===== config.mk =====
export PLATFORM = ihp-sg13g2
export DESIGN_NAME = exec_writeback_stage_flat
export DESIGN_NICKNAME = d
export VERILOG_FILES = /design/src/rtl/exec_writeback_stage_if.sv /design/src/rtl/exec_writeback_stage.sv /design/src/flat_wrapper.sv
export SDC_FILE = /design/constraint.sdc
export NUM_CORES = 1
export LEC_CHECK = 0
export ABC_AREA = 1
export BUFFER_PORTS_ARGS = -buffer_cell sg13g2_buf_1
export CAP_MARGIN = 0
export CORE_ASPECT_RATIO = 0.5
export CORE_UTILIZATION = 45
export DETAILED_ROUTE_END_ITERATION = 6
export HOLD_SLACK_MARGIN = 0.15
export PLACE_DENSITY_LB_ADDON = 0.12
export SLEW_MARGIN = 20
export SYNTH_ARGS = -nofsm -noshare
export SYNTH_HDL_FRONTEND = slang
export SYNTH_SLANG_ARGS = --single-unit

===== constraint.sdc =====
create_clock -name clk -period 4.6 [get_ports clk]
set_input_delay 0.46 -clock clk [delete_from_list [all_inputs] [get_ports clk]]
set_output_delay 0.46 -clock clk [all_outputs]
set_load 0.05 [all_outputs]

===== src/rtl/exec_writeback_stage_if.sv =====
`default_nettype none
// ============================================================================
// Module   : exec_writeback_stage_if
// Brief    : Decoded-instruction, status and debug bundle for the execute stage.
// Revision : 1.0 - initial release
// ============================================================================
interface exec_writeback_stage_if #(
    parameter int DATA_W = 16
);
    logic [3:0]        opcode;
    logic              source2_select;
    logic              alu_out_select;
    logic              regwrite_flag;
    logic [5:0]        immediate_addr;
    logic [2:0]        rreg_sig1;
    logic [2:0]        rreg_sig2;
    logic [2:0]        wreg_sig;
    logic              stall;
    logic [DATA_W-1:0] result;
    logic              zero_flag;
    logic              neg_flag;
    logic              carry_flag;
    logic [2:0]        dbg_addr;
    logic [DATA_W-1:0] dbg_data;

    modport master (
        output opcode, source2_select, alu_out_select, regwrite_flag,
               immediate_addr, rreg_sig1, rreg_sig2, wreg_sig, dbg_addr,
        input  stall, result, zero_flag, neg_flag, carry_flag, dbg_data
    );

    modport slave (
        input  opcode, source2_select, alu_out_select, regwrite_flag,
               immediate_addr, rreg_sig1, rreg_sig2, wreg_sig, dbg_addr,
        output stall, result, zero_flag, neg_flag, carry_flag, dbg_data
    );
endinterface
`default_nettype wire


===== src/rtl/exec_writeback_stage.sv =====
`default_nettype none
// ============================================================================
// Module   : exec_writeback_stage
// Brief    : Register file, ID/EX register, ALU and writeback with EX bypass.
//            Define MUL_EN to add the multi-cycle shift-add multiplier.
// Revision : 1.0 - initial release
// ============================================================================
module exec_writeback_stage #(
    parameter int DATA_W     = 16,
    parameter int MUL_CYCLES = 16
) (
    input  wire logic             clk,
    input  wire logic             rst,
    exec_writeback_stage_if.slave bus
);
    localparam logic [3:0] c_op_add = 4'd0;
    localparam logic [3:0] c_op_sub = 4'd1;
    localparam logic [3:0] c_op_and = 4'd2;
    localparam logic [3:0] c_op_or  = 4'd3;
    localparam logic [3:0] c_op_xor = 4'd4;
    localparam logic [3:0] c_op_sll = 4'd5;
    localparam logic [3:0] c_op_srl = 4'd6;
    localparam logic [3:0] c_op_not = 4'd7;

    logic [DATA_W-1:0] r_regs [8];
    logic [DATA_W-1:0] r_ex_a;
    logic [DATA_W-1:0] r_ex_b;
    logic [3:0]        r_ex_op;
    logic              r_ex_sel;
    logic [5:0]        r_ex_imm;
    logic [2:0]        r_ex_wreg;
    logic              r_ex_we;
    logic [DATA_W-1:0] r_result;
    logic              r_zero;
    logic              r_neg;
    logic              r_carry;

    logic [DATA_W:0]   w_sum;
    logic [DATA_W-1:0] w_alu_res;
    logic              w_alu_carry;
    logic [DATA_W-1:0] w_ex_val;
    logic              w_ex_carry;
    logic              w_ex_fwd;
    logic              w_ex_is_mul;
    logic [DATA_W-1:0] w_op_a;
    logic [DATA_W-1:0] w_op_b;
    logic              w_stall;
    logic              w_mul_done;
    logic              w_mul_wr;
    logic [DATA_W-1:0] w_mul_val;
    logic              w_wr_en;
    logic [DATA_W-1:0] w_wr_val;
    logic              w_wr_carry;

    always_comb begin
        w_sum       = '0;
        w_alu_res   = r_ex_b;
        w_alu_carry = 1'b0;
        case (r_ex_op)
            c_op_add: begin
                w_sum       = {1'b0, r_ex_a} + {1'b0, r_ex_b};
                w_alu_res   = w_sum[DATA_W-1:0];
                w_alu_carry = w_sum[DATA_W];
            end
            c_op_sub: begin
                // Bit DATA_W of the widened difference is the borrow (A < B).
                w_sum       = {1'b0, r_ex_a} - {1'b0, r_ex_b};
                w_alu_res   = w_sum[DATA_W-1:0];
                w_alu_carry = w_sum[DATA_W];
            end
            c_op_and: w_alu_res = r_ex_a & r_ex_b;
            c_op_or:  w_alu_res = r_ex_a | r_ex_b;
            c_op_xor: w_alu_res = r_ex_a ^ r_ex_b;
            c_op_sll: w_alu_res = r_ex_a << r_ex_b[3:0];
            c_op_srl: w_alu_res = r_ex_a >> r_ex_b[3:0];
            c_op_not: w_alu_res = ~r_ex_a;
            default:  w_alu_res = r_ex_b;
        endcase
    end

    assign w_ex_val   = r_ex_sel ? {{(DATA_W-6){1'b0}}, r_ex_imm} : w_alu_res;
    assign w_ex_carry = r_ex_sel ? 1'b0 : w_alu_carry;
    assign w_ex_fwd   = r_ex_we && (r_ex_wreg != 3'd0) && !w_ex_is_mul;

    always_comb begin
        w_op_a = r_regs[bus.rreg_sig1];
        if (w_ex_fwd && (r_ex_wreg == bus.rreg_sig1)) begin
            w_op_a = w_ex_val;
        end
        w_op_b = r_regs[bus.rreg_sig2];
        if (w_ex_fwd && (r_ex_wreg == bus.rreg_sig2)) begin
            w_op_b = w_ex_val;
        end
        if (bus.source2_select) begin
            w_op_b = {{(DATA_W-6){1'b0}}, bus.immediate_addr};
        end
    end

    always_comb begin
        w_wr_en    = w_ex_fwd;
        w_wr_val   = w_ex_val;
        w_wr_carry = w_ex_carry;
        if (w_mul_wr) begin
            w_wr_en    = 1'b1;
            w_wr_val   = w_mul_val;
            w_wr_carry = 1'b0;
        end
    end

    always_ff @(posedge clk or posedge rst) begin
        if (rst) begin
            for (int i = 0; i < 8; i++) begin
                r_regs[i] <= '0;
            end
            r_ex_a    <= '0;
            r_ex_b    <= '0;
            r_ex_op   <= '0;
            r_ex_sel  <= 1'b0;
            r_ex_imm  <= '0;
            r_ex_wreg <= '0;
            r_ex_we   <= 1'b0;
            r_result  <= '0;
            r_zero    <= 1'b0;
            r_neg     <= 1'b0;
            r_carry   <= 1'b0;
        end else begin
            if (!w_stall) begin
                r_ex_a    <= w_op_a;
                r_ex_b    <= w_op_b;
                r_ex_op   <= bus.opcode;
                r_ex_sel  <= bus.alu_out_select;
                r_ex_imm  <= bus.immediate_addr;
                r_ex_wreg <= bus.wreg_sig;
                r_ex_we   <= bus.regwrite_flag;
            end else if (w_mul_done) begin
                // Retire the multiply so it neither bypasses nor writes again.
                r_ex_we <= 1'b0;
            end
            if (w_wr_en) begin
                r_regs[r_ex_wreg] <= w_wr_val;
                r_result          <= w_wr_val;
                r_zero            <= (w_wr_val == '0);
                r_neg             <= w_wr_val[DATA_W-1];
                r_carry           <= w_wr_carry;
            end
        end
    end

`ifdef MUL_EN
    localparam logic [3:0] c_op_mul = 4'd8;
    localparam int         c_cnt_w  = (MUL_CYCLES > 1) ? $clog2(MUL_CYCLES) : 1;
    localparam logic [c_cnt_w-1:0] c_cnt_last = c_cnt_w'(MUL_CYCLES - 1);
    localparam logic [0:0] c_st_idle = 1'b0;
    localparam logic [0:0] c_st_busy = 1'b1;

    logic [0:0]         r_state;
    logic [0:0]         w_state_nxt;
    logic               r_stall;
    logic               w_stall_nxt;
    logic [c_cnt_w-1:0] r_cnt;
    logic [DATA_W-1:0]  r_mul_acc;
    logic [DATA_W-1:0]  r_mul_a;
    logic [DATA_W-1:0]  r_mul_b;
    logic [DATA_W-1:0]  w_mul_acc_nxt;
    logic               w_mul_start;

    assign w_ex_is_mul   = (r_ex_op == c_op_mul);
    assign w_mul_start   = !r_stall && (bus.opcode == c_op_mul);
    assign w_mul_done    = (r_state == c_st_busy) && (r_cnt == c_cnt_last);
    assign w_mul_acc_nxt = r_mul_acc + (r_mul_b[0] ? r_mul_a : '0);
    assign w_mul_wr      = w_mul_done && r_ex_we && (r_ex_wreg != 3'd0);
    assign w_mul_val     = w_mul_acc_nxt;
    assign w_stall       = r_stall;

    always_ff @(posedge clk or posedge rst) begin
        if (rst) begin
            r_state <= c_st_idle;
            r_stall <= 1'b0;
        end else begin
            r_state <= w_state_nxt;
            r_stall <= w_stall_nxt;
        end
    end

    always_comb begin
        w_state_nxt = r_state;
        w_stall_nxt = r_stall;
        case (r_state)
            c_st_idle: begin
                if (w_mul_start) begin
                    w_state_nxt = c_st_busy;
                    w_stall_nxt = 1'b1;
                end
            end
            default: begin
                if (r_cnt == c_cnt_last) begin
                    w_state_nxt = c_st_idle;
                    w_stall_nxt = 1'b0;
                end
            end
        endcase
    end

    // One multiplier bit per cycle; operands are latched alongside EX capture.
    always_ff @(posedge clk or posedge rst) begin
        if (rst) begin
            r_cnt     <= '0;
            r_mul_acc <= '0;
            r_mul_a   <= '0;
            r_mul_b   <= '0;
        end else if (w_mul_start) begin
            r_cnt     <= '0;
            r_mul_acc <= '0;
            r_mul_a   <= w_op_a;
            r_mul_b   <= w_op_b;
        end else if (r_state == c_st_busy) begin
            r_cnt     <= r_cnt + 1'b1;
            r_mul_acc <= w_mul_acc_nxt;
            r_mul_a   <= r_mul_a << 1;
            r_mul_b   <= r_mul_b >> 1;
        end
    end
`else
    assign w_ex_is_mul = 1'b0;
    assign w_mul_done  = 1'b0;
    assign w_mul_wr    = 1'b0;
    assign w_mul_val   = '0;
    assign w_stall     = 1'b0;
`endif

    assign bus.stall      = w_stall;
    assign bus.result     = r_result;
    assign bus.zero_flag  = r_zero;
    assign bus.neg_flag   = r_neg;
    assign bus.carry_flag = r_carry;
    assign bus.dbg_data   = (bus.dbg_addr == 3'd0) ? '0 : r_regs[bus.dbg_addr];

endmodule
`default_nettype wire


===== src/flat_wrapper.sv =====
// flat-port wrapper written by rule: the top's interface ports become plain ports
module exec_writeback_stage_flat 
#(
    parameter int DATA_W     = 16,
    parameter int MUL_CYCLES = 16
)
  (clk, rst, bus_opcode, bus_source2_select, bus_alu_out_select, bus_regwrite_flag, bus_immediate_addr, bus_rreg_sig1, bus_rreg_sig2, bus_wreg_sig, bus_dbg_addr, bus_stall, bus_result, bus_zero_flag, bus_neg_flag, bus_carry_flag, bus_dbg_data);
  exec_writeback_stage_if #(.DATA_W(DATA_W)) bus_i ();
  input  wire logic clk;
  input  wire logic rst;
  input wire logic [$bits(bus_i.opcode)-1:0] bus_opcode;
  input wire logic [$bits(bus_i.source2_select)-1:0] bus_source2_select;
  input wire logic [$bits(bus_i.alu_out_select)-1:0] bus_alu_out_select;
  input wire logic [$bits(bus_i.regwrite_flag)-1:0] bus_regwrite_flag;
  input wire logic [$bits(bus_i.immediate_addr)-1:0] bus_immediate_addr;
  input wire logic [$bits(bus_i.rreg_sig1)-1:0] bus_rreg_sig1;
  input wire logic [$bits(bus_i.rreg_sig2)-1:0] bus_rreg_sig2;
  input wire logic [$bits(bus_i.wreg_sig)-1:0] bus_wreg_sig;
  input wire logic [$bits(bus_i.dbg_addr)-1:0] bus_dbg_addr;
  output wire logic [$bits(bus_i.stall)-1:0] bus_stall;
  output wire logic [$bits(bus_i.result)-1:0] bus_result;
  output wire logic [$bits(bus_i.zero_flag)-1:0] bus_zero_flag;
  output wire logic [$bits(bus_i.neg_flag)-1:0] bus_neg_flag;
  output wire logic [$bits(bus_i.carry_flag)-1:0] bus_carry_flag;
  output wire logic [$bits(bus_i.dbg_data)-1:0] bus_dbg_data;
  assign bus_i.opcode = bus_opcode;
  assign bus_i.source2_select = bus_source2_select;
  assign bus_i.alu_out_select = bus_alu_out_select;
  assign bus_i.regwrite_flag = bus_regwrite_flag;
  assign bus_i.immediate_addr = bus_immediate_addr;
  assign bus_i.rreg_sig1 = bus_rreg_sig1;
  assign bus_i.rreg_sig2 = bus_rreg_sig2;
  assign bus_i.wreg_sig = bus_wreg_sig;
  assign bus_i.dbg_addr = bus_dbg_addr;
  assign bus_stall = bus_i.stall;
  assign bus_result = bus_i.result;
  assign bus_zero_flag = bus_i.zero_flag;
  assign bus_neg_flag = bus_i.neg_flag;
  assign bus_carry_flag = bus_i.carry_flag;
  assign bus_dbg_data = bus_i.dbg_data;
  exec_writeback_stage #(.DATA_W(DATA_W), .MUL_CYCLES(MUL_CYCLES)) u_core (.clk(clk), .rst(rst), .bus(bus_i));
endmodule

Yosys cells after proc, flatten, opt, wreduce, memory -nomap -nowiden

Cells that the tools add are included.

Input port bits: 27
Output and inout port bits: 36
Register bits: 194

Reductions and logical operators: 8
Eq/ne operators: 9
Add/sub/neg operators: 2
Shift-type cells: 2
$lt $le $gt $ge: 5
Mux-type cells: 20
Bitwise logic cells: 8

Operator list:

| kind                                                                 | count |
|---|---|
| 16-bit 2-to-1 mux                                                    | 12 |
| 16-bit binary-select mux with 3-bit select                           | 3 |
| 128-bit bitwise mux                                                  | 1 |
| 16-bit case mux with 8 select lines                                  | 1 |
| 16-bit demux with 3-bit select                                       | 1 |
| 16-bit by 16-bit adder with 17-bit output                            | 1 |
| 16-bit by 16-bit subtractor with 17-bit output                       | 1 |
| 16-bit AND                                                           | 1 |
| 4-bit by 3-bit == test with 1-bit output, second input constant      | 4 |
| 4-bit greater-or-equal comparator, second input constant             | 4 |
| 16-bit logical NOT                                                   | 1 |
| 16-bit inverter                                                      | 1 |
| 3-bit inverter with 4-bit output                                     | 4 |
| 16-bit OR                                                            | 1 |
| 16-bit by 4-bit left shift with 16-bit output                        | 1 |
| 16-bit by 4-bit right shift with 16-bit output                       | 1 |
| 16-bit bitwise XOR                                                   | 1 |
| 4-bit by 2-bit == test with 1-bit output, second input constant      | 2 |
| 3-bit == test                                                        | 2 |
| 4-bit by 1-bit == test with 1-bit output, second input constant      | 1 |
| 1-bit logical AND                                                    | 4 |
| 4-bit logical NOT                                                    | 1 |
| 4-bit by 1-bit < comparator with 1-bit output, second input constant | 1 |
| 3-bit logical NOT                                                    | 1 |
| other kinds (3)                                                      | 3 |

Longest topological paths before layout

Gate-level depths: netlist (run 1).

Depth after elaboration: 6
Mapped depth: 37

Worst setup path before layout (run 1)

OpenSTA, ideal clock, no wires.

Kind: flip-flop to flip-flop
Start: register u_core.r_ex_a[1]
End: register u_core.r_zero, in the netlist u_core.bus.zero_flag
Cell stages (with the launch flop): 30
Setup time: 119 ps
Path buffers: 1
Path slack: 2379 ps
Data arrival time: 2102 ps
Data required time: 4481 ps
Cells stage by stage: dfrbpq_1 -> buf_16 -> nand2_2 -> inv_2 -> nor2_2 -> nand2_2 -> nand2_2 -> nand2_2 -> nand2_2 -> nand2_2 -> and2_2 -> a21oi_2 -> o21ai_1 -> nand2_2 -> nand3_1 -> nand2_2 -> nand2_2 -> nand2b_2 -> nand3_1 -> nand2b_2 -> nand3_1 -> nand2b_2 -> nand3_1 -> nand2_2 -> xnor2_1 -> a21oi_2 -> nand2_2 -> nand2_2 -> nand2_2 -> nand2_2

Word-level cells in the longest chain between the ends: 4
Elaborated cells on any way between the ends: 11
Classes of those cells: add/sub: 2; shift: 2; mux: 2; bitwise: 4; reduce/logical: 1

RTL lines:

| element                                                                      | RTL line                    | source |
|---|---|---|
| start, declared                                                              | exec_writeback_stage.sv:26  | `logic [DATA_W-1:0] r_ex_a;` |
| start signal, assigned                                                       | exec_writeback_stage.sv:128 | `r_ex_a <= w_op_a;` |
| 16-bit by 16-bit subtractor with 17-bit output, or another cell as far along | exec_writeback_stage.sv:67  | `w_sum = {1'b0, r_ex_a} - {1'b0, r_ex_b};` |
| 16-bit case mux with 8 select lines (*)                                      | exec_writeback_stage.sv:59  | `case (r_ex_op)` |
| 16-bit 2-to-1 mux (*)                                                        | exec_writeback_stage.sv:81  | `assign w_ex_val = r_ex_sel ? {{(DATA_W-6){1'b0}}, r_ex_imm} : w_alu_res;` |
| 16-bit logical NOT (*)                                                       | exec_writeback_stage.sv:142 | `r_zero <= (w_wr_val == '0);` |
| end signal, assigned                                                         | exec_writeback_stage.sv:142 |  |
| end, declared                                                                | exec_writeback_stage.sv:34  | `logic r_zero;` |

Mark *: on every way between the ends. The rest lies on a longest branch, timed or not.
A chain may end at the register's enable or synchronous reset.

Final worst setup path (run 1)

Start: register u_core.r_ex_b[1]
End: register u_core.r_regs[95] (netlist name)

Word-level cells in the longest chain between the ends: 4
Elaborated cells on any way between the ends: 7
Classes of those cells: add/sub: 2; shift: 2; mux: 3

RTL lines:

| element                                                                      | RTL line                    | source |
|---|---|---|
| start, declared                                                              | exec_writeback_stage.sv:27  | `logic [DATA_W-1:0] r_ex_b;` |
| start signal, assigned                                                       | exec_writeback_stage.sv:129 | `r_ex_b <= w_op_b;` |
| 16-bit by 16-bit subtractor with 17-bit output, or another cell as far along | exec_writeback_stage.sv:67  |  |
| 16-bit case mux with 8 select lines (*)                                      | exec_writeback_stage.sv:59  |  |
| 16-bit 2-to-1 mux (*)                                                        | exec_writeback_stage.sv:81  |  |
| 128-bit bitwise mux (*)                                                      | exec_writeback_stage.sv:140 | `r_regs[r_ex_wreg] <= w_wr_val;` |
| end signal, assigned by index                                                | exec_writeback_stage.sv:140 |  |
| end, declared                                                                | exec_writeback_stage.sv:25  | `logic [DATA_W-1:0] r_regs [8];` |

Marked as above.

==> run metrics, run 1 <==
run status=finished with violations; violated checks=max-fanout violations; final design utilization=0.521; main combinational cell family by area after synthesis=compound AO/OA/AOI/OAI gates; largest area contributor in the synthesized netlist=dfrbpq_1; post-synthesis sequential area ratio=0.379; CTS sink cnt=approximately 180; Netlist cell types=35; area of the mapped netlist=22900 um^2; fill count=between 2000 and 3000; critical register-to-register path startpoint=u_core.r_ex_b[1]; worst hold path class=in -> reg; clock tree from TritonCTS=done; Area after DPL=roughly 23000 um^2; upper clock frequency limit=around 0.34 GHz; post-cts gate resize count=0; setup clock skew after layout=a little over 5 ps; number of buffers inserted by port buffering=just over 60; placer congestion estimate=0.550; Final Hold Viols=0; hold path startpoint=bus_wreg_sig[0]; Core Rows=41; ratio of routed vias to standard cells=between 6 and 7; crit path capture type=flip-flop; Clock Latency Late Sink=300 ps; Antenna Nets Post-Route=0; maximum resistive drop on vdd=3790 uV; horizontal die dimension=approximately 350 um; CP peak stage delay=300 ps; number of nets at the end of the flow=~2000; Synthesis Warnings=1; type of the setup path with the least slack=reg -> reg; P per Cell Area=roughly 230 nW/um^2; total congestion overflow after global routing=0; portion of synthesized cell area occupied by the leading cell type=0.379; synthesized-area fraction occupied by and/or/nand/nor cells=0.229; H-tree depth=5; ports placed on the boundary=between 60 and 70; shortest clock period the worst path allows after layout=2920 ps; average wire length per cell after detail routing=~32 um; ratio of final minimum period to clock period=0.635; number of global-route vias before repair=roughly 13000; sum of negative setup slack=0 ps; standard cell core area=between 40000 and 50000 um^2; Well Taps=0; Initial Utilization=0.464; total DRC errors in the routed layout=0; count of pins over their slew limit=0; Worst-path clk slew=20 ps; vertical die dimension=~190 um; setup bufs post-CTS=0; ys flop type=dfrbpq_1; maximum fanout along the worst path=8; CP Launch Type=flip-flop; maximum capacitance violations=0; required time worst endpoint=about 4800 ps; DPL Wire Length=51300 um; pins over their fanout limit=1; Slew @ Worst Pin=550 ps; summed area of non-filler cells in the final layout=about 26000 um^2; buffer cell driving the clock tree root=buf_16; P&R area growth vs syn=12.3%; setup repair after global routing missed its margin=false; R2R Path End=u_core.r_regs[95]; initial antenna violation count=0; mean cell area of the mapped netlist=roughly 13 um^2; drt first-iter violations=1142; number of optimization iterations in the first detailed-route pass=5; cts bufs inserted=just under 50; global-route wire length before repair=96800 um; critical-path cell with the highest stage delay=buf_1; Worst R2R Path Depth=28; fraction of final layout cells sized beyond drive strength 1=0.0565; post-synthesis sequential element count=around 180; sum of routed wire length over all layers=roughly 64000 um; maximum number of pins on one net before global-route repair=17; hold depth=1; global routing usage summed across all routing layers=0.120; cell type with the highest occurrence count on the critical path=nand2_2; CTS Hold Buffers Added=0; signal arrival time at the worst endpoint=~3100 ps; Worst slew margin=0.780; parity-gate share of the synthesized area counting xor and xnor cells=0.00634; antenna fix cells=0; Final setup viols=0; worst min-delay path endpoint=u_core.r_ex_wreg[0]; full die area=approximately 70000 um^2; portion of netlist area occupied by mux cells=0.00397; largest buffer count on any clock path=3; largest cells by area after synthesis=dfrbpq_1, a21oi_1, o21ai_1; vias after detailed routing=13975; internal reg-to-reg setup slack=approximately 1700 ps; nets in the synthesized netlist=1856; compound-cell area share of the yosys netlist=0.277; total leakage power=around 1600 nW; Cells after Synth=1829
sequential cells by signal, indices dropped and copies added, names as in the netlist:
signal                 count
u_core.r_ex_a             16
u_core.r_ex_imm            6
u_core.r_ex_wreg           3
u_core.r_ex_b             16
u_core.r_ex_sel            1
u_core.bus.neg_flag        1
u_core.r_regs            112
u_core.r_ex_op             4
u_core.bus.result         15
u_core.r_ex_we             1
u_core.bus.zero_flag       1
u_core.bus.carry_flag      1
how the worst max path moves through the flow:
stage	depth (start not counted)	slack, ps	from	endpoint
floorplan	1	930	rst	u_core.bus.carry_flag
global placement	28	1870	u_core.r_ex_b[1]	u_core.r_regs[111]
detailed placement	28	1730	u_core.r_ex_b[1]	u_core.r_regs[95]
CTS	28	1710	u_core.r_ex_b[1]	u_core.r_regs[31]
global route	28	1460	u_core.r_ex_b[1]	u_core.r_regs[47]
finish	28	1680	u_core.r_ex_b[1]	u_core.r_regs[95]
placed cells by master, fill, tap and decap left out, types with 2 or more instances in the layout:
cell      instances
nand2_2          41
mux2_1            5
a21o_1            9
o21ai_1         236
nor3_1           15
dfrbpq_1        177
and2_1            4
nand3b_1          9
nand2_1         194
a221oi_1         24
buf_1           260
nand4_1          17
nor2_2            5
xnor2_1           8
inv_1           197
nand2b_2          4
a22oi_1          63
nand3_1          80
a21oi_1         321
buf_16           49
nor2_1          211
inv_2             2
nor4_1            6
and3_1            5
nor2b_1           9
nand2b_1         35
a21oi_2          10
xor2_1            2
power breakdown:
part	internal, mW	total (mW)	switching (mW)
clock network	1.55	2.16	0.607
logic	0.356	1.13	0.777
registers	2.42	2.62	0.201
metal layers:
metal   global-route usage  wire, um
Metal5             0.00177       386
Metal3               0.208     30900
Metal2               0.277     29200
Metal4            0.000615      3920
stage by stage:
stage          std cells  worst slack [ps]  hold slack (ps)  power [mW]
4_1_cts             2001              1710              206        5.90
2_1_floorplan       1829               925              281        3.42
3_5_place_dp        1937              1730              283        3.73
3_3_place_gp        1937              1870              279        3.71
5_1_grt             2001              1460              199        6.13
6_report            2001              1680              246        5.91
cells in the mapped netlist (4+ instances only):
cell      number
nand3b_1       9
buf_4          4
nand2_2       41
nor4_1         6
a21o_1         9
a21oi_1      321
a221oi_1      24
buf_8          4
nand4_1       17
xnor2_1        8
buf_16         4
inv_1        182
a21oi_2       10
nand2b_2       4
nand3_1       80
nor3_1        15
o21ai_1      236
nand2_1      194
nor2_2         5
and2_1         4
nand2b_1      35
buf_2          6
dfrbpq_1     177
nor2_1       211
mux2_1         5
and3_1         5
nor2b_1        9
buf_1        133
a22oi_1       63
cell families after synthesis:
group / Yosys count
AO/OA/AOI/OAI: 663
AND/OR/NAND/NOR: 637
buffers and inverters: 336
flip-flops: 177
XOR/XNOR: 10
multiplexers: 5
other: 1
worst max-delay path: cells and delay by family, from the launching register on:
| family | cells | cell delay (ps) |
|---|---|---|
| compound gates | 4 | 400 |
| xor+xnor | 1 | 80 |
| buf+inv | 2 | 480 |
| flops | 1 | 180 |
| simple gates | 21 | 1630 |
final cells by class:
cell class / count / area (um^2) / area share
tie cells: 1 / 7.26 / 0.000282
inverters: 184 / 1010 / 0.0391
clock buffers: 49 / 2220 / 0.0865
repair buffers: 260 / 1890 / 0.0734
clock inverters: 15 / 81.6 / 0.00318
multi-input cells: 1315 / 11800 / 0.460
flip-flops and latches: 177 / 8670 / 0.337
Note: power is estimated with default switching activity, not from simulation.
==> inputs of run 2 (changes only) <==
clock period = 2.8 ns   (was 4.6 ns; I/O delays follow)
==> run metrics, run 2 (synthesis gave the netlist of run 1 again) <==
pins over their fanout limit=1 (unchanged); crit path capture type=flip-flop; ratio of routed vias to standard cells=6.95 (-0.56%); largest buffer count on any clock path=3 (unchanged); Final setup viols=0 (unchanged); violated checks=max-fanout violations; P per Cell Area=372 nW/um^2 (+62%); ratio of final minimum period to clock period=0.908 (+0.272); number of buffers inserted by port buffering=61 (unchanged); H-tree depth=5 (unchanged); maximum capacitance violations=0 (unchanged); commonest cells after routing, fill and taps aside=a21oi_1, buf_1, o21ai_1, nor2_1, inv_1; global-route wire length before repair=97300 um (+0.57%); critical-path cell with the highest stage delay=dfrbpq_1; top cell family by delay on the critical path=simple AND/OR/NAND/NOR gates; clock tree from TritonCTS=done; most common cell after layout, fill and taps aside=a21oi_1; upper clock frequency limit=0.393 GHz (+15%); final design utilization=0.531 (+0.0100); fraction of final layout cells sized beyond drive strength 1=0.0681 (+0.0117); number of optimization iterations in the first detailed-route pass=5 (unchanged); maximum resistive drop on vdd=10700 uV (+180%); register with the most flip-flops=u_core.r_regs; Antenna Nets Post-Route=0 (unchanged); critical register-to-register path startpoint=u_core.r_ex_b[1]; global routing usage summed across all routing layers=0.120 (-0.000368); maximum fanout along the worst path=8 (unchanged); count of buffering cells on the critical path with inverters included=1 (-1); number of nets at the end of the flow=2054 (+1.9%); Slew @ Worst Pin=988 ps (+437 ps); worst hold path class=in -> async; number of global-route vias before repair=13669 (+2.5%); buffer cell driving the clock tree root=buf_16; Core Rows=41 (unchanged); cts bufs inserted=49 (unchanged); Clock Latency Late Sink=290 ps (about the same); setup repair after global routing missed its margin=true; sum of negative setup slack=0 ps (unchanged); drt first-iter violations=1172 (+2.6%); total congestion overflow after global routing=0 (unchanged); CTS sink cnt=177 (unchanged); initial antenna violation count=0 (unchanged); cell type with the highest occurrence count on the critical path=nand2_2; vias after detailed routing=14168 (+1.4%); R2R Path End=u_core.r_regs[15]; shortest clock period the worst path allows after layout=2540 ps (-381 ps); Worst slew margin=0.606 (-0.174); signal arrival time at the worst endpoint=2700 ps (-380 ps); CP Launch Type=flip-flop; total leakage power=1590 nW (-1.2%); Area after DPL=23600 um^2 (+0.81%); total DRC errors in the routed layout=0 (unchanged); run status=finished with violations; Initial Utilization=0.464 (unchanged); max reg flops=112 (unchanged); setup clock skew after layout=7.04 ps (+1.95 ps); placer congestion estimate=0.533 (-3.2%); largest registers ranked by flip-flop count=u_core.r_regs x112, u_core.r_ex_a x16, u_core.r_ex_b x16; Worst R2R Path Depth=27 (-3.6%); maximum number of pins on one net before global-route repair=17 (unchanged); sum of routed wire length over all layers=64400 um (about the same); standard cell core area=49300 um^2 (unchanged); required time worst endpoint=2960 ps (-1800 ps); Final Hold Viols=0 (unchanged); vertical die dimension=194 um (unchanged); DPL Wire Length=51800 um (+0.93%); Well Taps=0 (unchanged); type of the setup path with the least slack=reg -> reg; internal reg-to-reg setup slack=260 ps (-1420 ps); ports placed on the boundary=63 (unchanged); count of pins over their slew limit=0 (unchanged); P&R area growth vs syn=14.5%; horizontal die dimension=354 um (unchanged); full die area=68800 um^2 (unchanged); antenna fix cells=0 (unchanged); Worst-path clk slew=20 ps (about the same); average wire length per cell after detail routing=31.6 um (-1.9%); summed area of non-filler cells in the final layout=26200 um^2 (+1.9%); CP peak stage delay=240 ps (-60 ps)
[run 2: changes by cell type in the layout (fill, tap and decap cells not counted), sizes merged]
cell	previous run	this run
buf	309	333
dlygate4sd3	0	15
[run 2: area by class of cell]
cell class	count	area (um^2)
multi-input cells	1315	11800
fillers	2866	23100
clock inverters	15	81.6
flip-flops and latches	177	8670
tie cells	1	7.26
inverters	184	1010
repair buffers	299	2360
clock buffers	49	2220
[run 2: worst max-delay path by stage]
stage	from	endpoint	slack, ps	depth (start not counted)
after floorplan	u_core.r_ex_a[1]	u_core.bus.zero_flag	580	29
after global placement	u_core.r_ex_b[0]	u_core.bus.zero_flag	110	23
after detailed placement	u_core.r_ex_b[0]	u_core.bus.zero_flag	190	23
after CTS	u_core.r_ex_b[0]	u_core.bus.zero_flag	160	23
after global routing	u_core.r_ex_b[0]	u_core.bus.zero_flag	-7	24
final	u_core.r_ex_b[1]	u_core.r_regs[15]	260	27
[run 2: power by group]
group,switching [mW],internal (mW)
clock,0.988,2.55
combinational,1.29,0.616
sequential,0.331,3.98
total,2.61,7.14
[run 2: through the flow]
| step | instances | hold slack, ps | total power [mW] | setup WS, ps |
|---|---|---|---|---|
| 2_1_floorplan | 1829 | 281 | 5.59 | 579 |
| 3_3_place_gp | 1958 | 281 | 6.11 | 110 |
| 3_5_place_dp | 1958 | 283 | 6.16 | 193 |
| 4_1_cts | 2037 | 201 | 9.71 | 158 |
| 6_report | 2040 | 235 | 9.75 | 258 |
| 5_1_grt | 2040 | 203 | 10.1 | -7.28 |
[run 2: routing by layer]
metal / vias up / wire length, um / global-route usage
Metal1: 6727 / - / -
Metal2: 6651 / 29000 / 0.275
Metal3: 741 / 30000 / 0.203
Metal4: 49 / 4560 / 0.00474
Metal5: - / 859 / 0.00444
[run 2: worst register-to-register path, delay by kind of cell, from the launching register on]
| kind | cells | stage delay [ps] |
|---|---|---|
| AO/OA/AOI/OAI | 4 | 360 |
| buffers and inverters | 1 | 150 |
| flip-flops | 1 | 240 |
| XOR/XNOR | 1 | 80 |
| AND/OR/NAND/NOR | 21 | 1580 |
[run 2: repair_timing]
item	in CTS	in global routing
endpoints found under the hold margin	17	0
setup buffers	0	3
gates resized for setup	0	12
hold buffers	15	0
setup endpoints to repair	0	27
==> inputs of run 3 (changes only) <==
clock period = 2.17 ns   (was 2.8 ns; I/O delays follow)
==> run metrics, run 3 (synthesis gave the netlist of run 1 again) <==
Worst slew margin=0.852 (+0.246); setup repair after global routing missed its margin=true; number of nets at the end of the flow=2276 (+11%); maximum fanout along the worst path=3 (-5); vias after detailed routing=14927 (+5.4%); Core Rows=41 (unchanged); Worst-path clk slew=20 ps (about the same); global routing usage summed across all routing layers=0.126 (+0.00609); worst hold path class=in -> reg; CTS sink cnt=177 (unchanged); count of pins over their slew limit=0 (unchanged); drt first-iter violations=1451 (+24%); area used by sequential logic in the layout=8680 um^2 (about the same); ports placed on the boundary=63 (unchanged); pins over their fanout limit=1 (unchanged); Initial Utilization=0.464 (unchanged); standard cell core area=49300 um^2 (unchanged); total congestion overflow after global routing=0 (unchanged); total DRC errors in the routed layout=0 (unchanged); overall power after layout=13.1 mW (+34%); fill count=2739 (-4.4%); number of optimization iterations in the first detailed-route pass=5 (unchanged); horizontal die dimension=354 um (unchanged); maximum resistive drop on vdd=8280 uV (-23%); Slew @ Worst Pin=371 ps (-617 ps); cts bufs inserted=49 (unchanged); violated checks=max-fanout violations, negative setup slack; initial antenna violation count=0 (unchanged); internal reg-to-reg setup slack=-270 ps (-530 ps); DPL Wire Length=53700 um (+3.8%); setup clock skew after layout=5.62 ps (-1.42 ps); Antenna Nets Post-Route=0 (unchanged); final design utilization=0.580 (+0.0484); number of buffers inserted by port buffering=61 (unchanged); total leakage power=1480 nW (-6.7%); buffer cell driving the clock tree root=buf_16; placer congestion estimate=0.526 (-1.2%); CP peak stage delay=210 ps (-30 ps); most common cell after layout, fill and taps aside=buf_1; Clock Latency Late Sink=290 ps (about the same); final worst hold slack=203 ps (-31.3 ps); required time worst endpoint=2340 ps (-620 ps); max reg flops=112 (unchanged); critical-path cell with the highest stage delay=dfrbpq_2; maximum capacitance violations=0 (unchanged); cell type with the highest occurrence count on the critical path=buf_1; register with the most flip-flops=u_core.r_regs; count of buffering cells on the critical path with inverters included=11 (+10); P per Cell Area=457 nW/um^2 (+23%); run status=finished with violations; largest registers ranked by flip-flop count=u_core.r_regs x112, u_core.r_ex_a x16, u_core.r_ex_b x16; average wire length per cell after detail routing=29.9 um (-5.5%); sum of routed wire length over all layers=67600 um (+4.9%); ratio of routed vias to standard cells=6.60 (-5.0%); shortest clock period the worst path allows after layout=2440 ps (-98.5 ps); Well Taps=0 (unchanged); vertical die dimension=194 um (unchanged); Final setup viols=60 (+60); signal arrival time at the worst endpoint=2620 ps (-80 ps); Final Hold Viols=0 (unchanged); H-tree depth=5 (unchanged); final worst-path setup slack=-274 ps (-532 ps); type of the setup path with the least slack=reg -> reg; CP Launch Type=flip-flop; global-route wire length before repair=102000 um (+5.2%); commonest cells after routing, fill and taps aside=buf_1, a21oi_1, o21ai_1, nor2_1, inv_1; upper clock frequency limit=0.409 GHz (+4.0%); multi-input logic area=12000 um^2 (+1.3%); largest buffer count on any clock path=3 (unchanged); crit path capture type=flip-flop; clock tree from TritonCTS=done; fraction of final layout cells sized beyond drive strength 1=0.106 (+0.0375); full die area=68800 um^2 (unchanged); top cell family by delay on the critical path=simple AND/OR/NAND/NOR gates; maximum number of pins on one net before global-route repair=17 (unchanged); P&R area growth vs syn=24.9%; ratio of final minimum period to clock period=1.13 (+0.218); number of global-route vias before repair=14528 (+6.3%)
==> run 3: cell types whose count changed in the layout (fill, tap and decap cells not counted), sizes merged <==
cell,previous run,this run
antennanp,0,1
buf,333,555
==> run 3: routing by layer <==
layer / track usage / part of all wire / wire length, um
Metal3: 0.212 / 0.47 / 31500
Metal2: 0.293 / 0.46 / 31200
Metal5: 0.000444 / 0.0025 / 169
Metal4: 0.00714 / 0.070 / 4730
==> run 3: area by class of cell <==
class                   instances  share of cell area
diodes                          1            0.000190
clock buffers                  49              0.0778
flip-flops and latches        177               0.304
repair buffers                521               0.160
inverters                     184              0.0355
clock inverters                15             0.00286
tie cells                       1            0.000254
multi-input cells            1315               0.420
==> run 3: what timing repair did <==
item | in CTS | in global routing
resized for setup | 46 | 33
endpoints found under the hold margin | 20 | 0
gates cloned | 0 | 0
hold buffers | 15 | 0
pin swaps | 10 | 8
setup buffers | 25 | 3
endpoints found under the setup margin | 71 | 104
==> run 3: report_power, final <==
| group | internal (mW) | switching, mW |
|---|---|---|
| sequential | 5.13 | 0.397 |
| clock | 3.29 | 1.29 |
| combinational | 1.13 | 1.83 |
==> run 3: per-stage QoR <==
step                cell area, um^2  std cells  setup TNS, ps  setup slack (ps)
floorplan                     22900       1829           -365             -50.7
global placement              25500       2157         -11530              -240
detailed placement            25500       2157         -16340              -336
CTS                           28400       2261          -7650              -211
global route                  28600       2262         -22400              -456
finish                        28600       2263          -8900              -274
==> run 3: worst reg2reg max path, delay by kind of cell, from the launching register on <==
family          cells  stage delay [ps]
flops               1              210
simple gates       15             1230
compound gates      2              200
buf+inv            11              690
==> run 3: worst paths after layout <==
kind / depth (start not counted) / endpoint / from
max in group asynchronous: 5 / u_core.r_regs[102] / rst
min reg2reg: 2 / u_core.bus.result[10] / u_core.bus.result[10]
max reg2reg: 28 / u_core.bus.zero_flag / u_core.r_ex_a[1]
min in group asynchronous: 3 / u_core.r_regs[33] / rst
max: 28 / u_core.bus.zero_flag / u_core.r_ex_a[1]
min: 3 / u_core.r_ex_b[3] / bus_source2_select
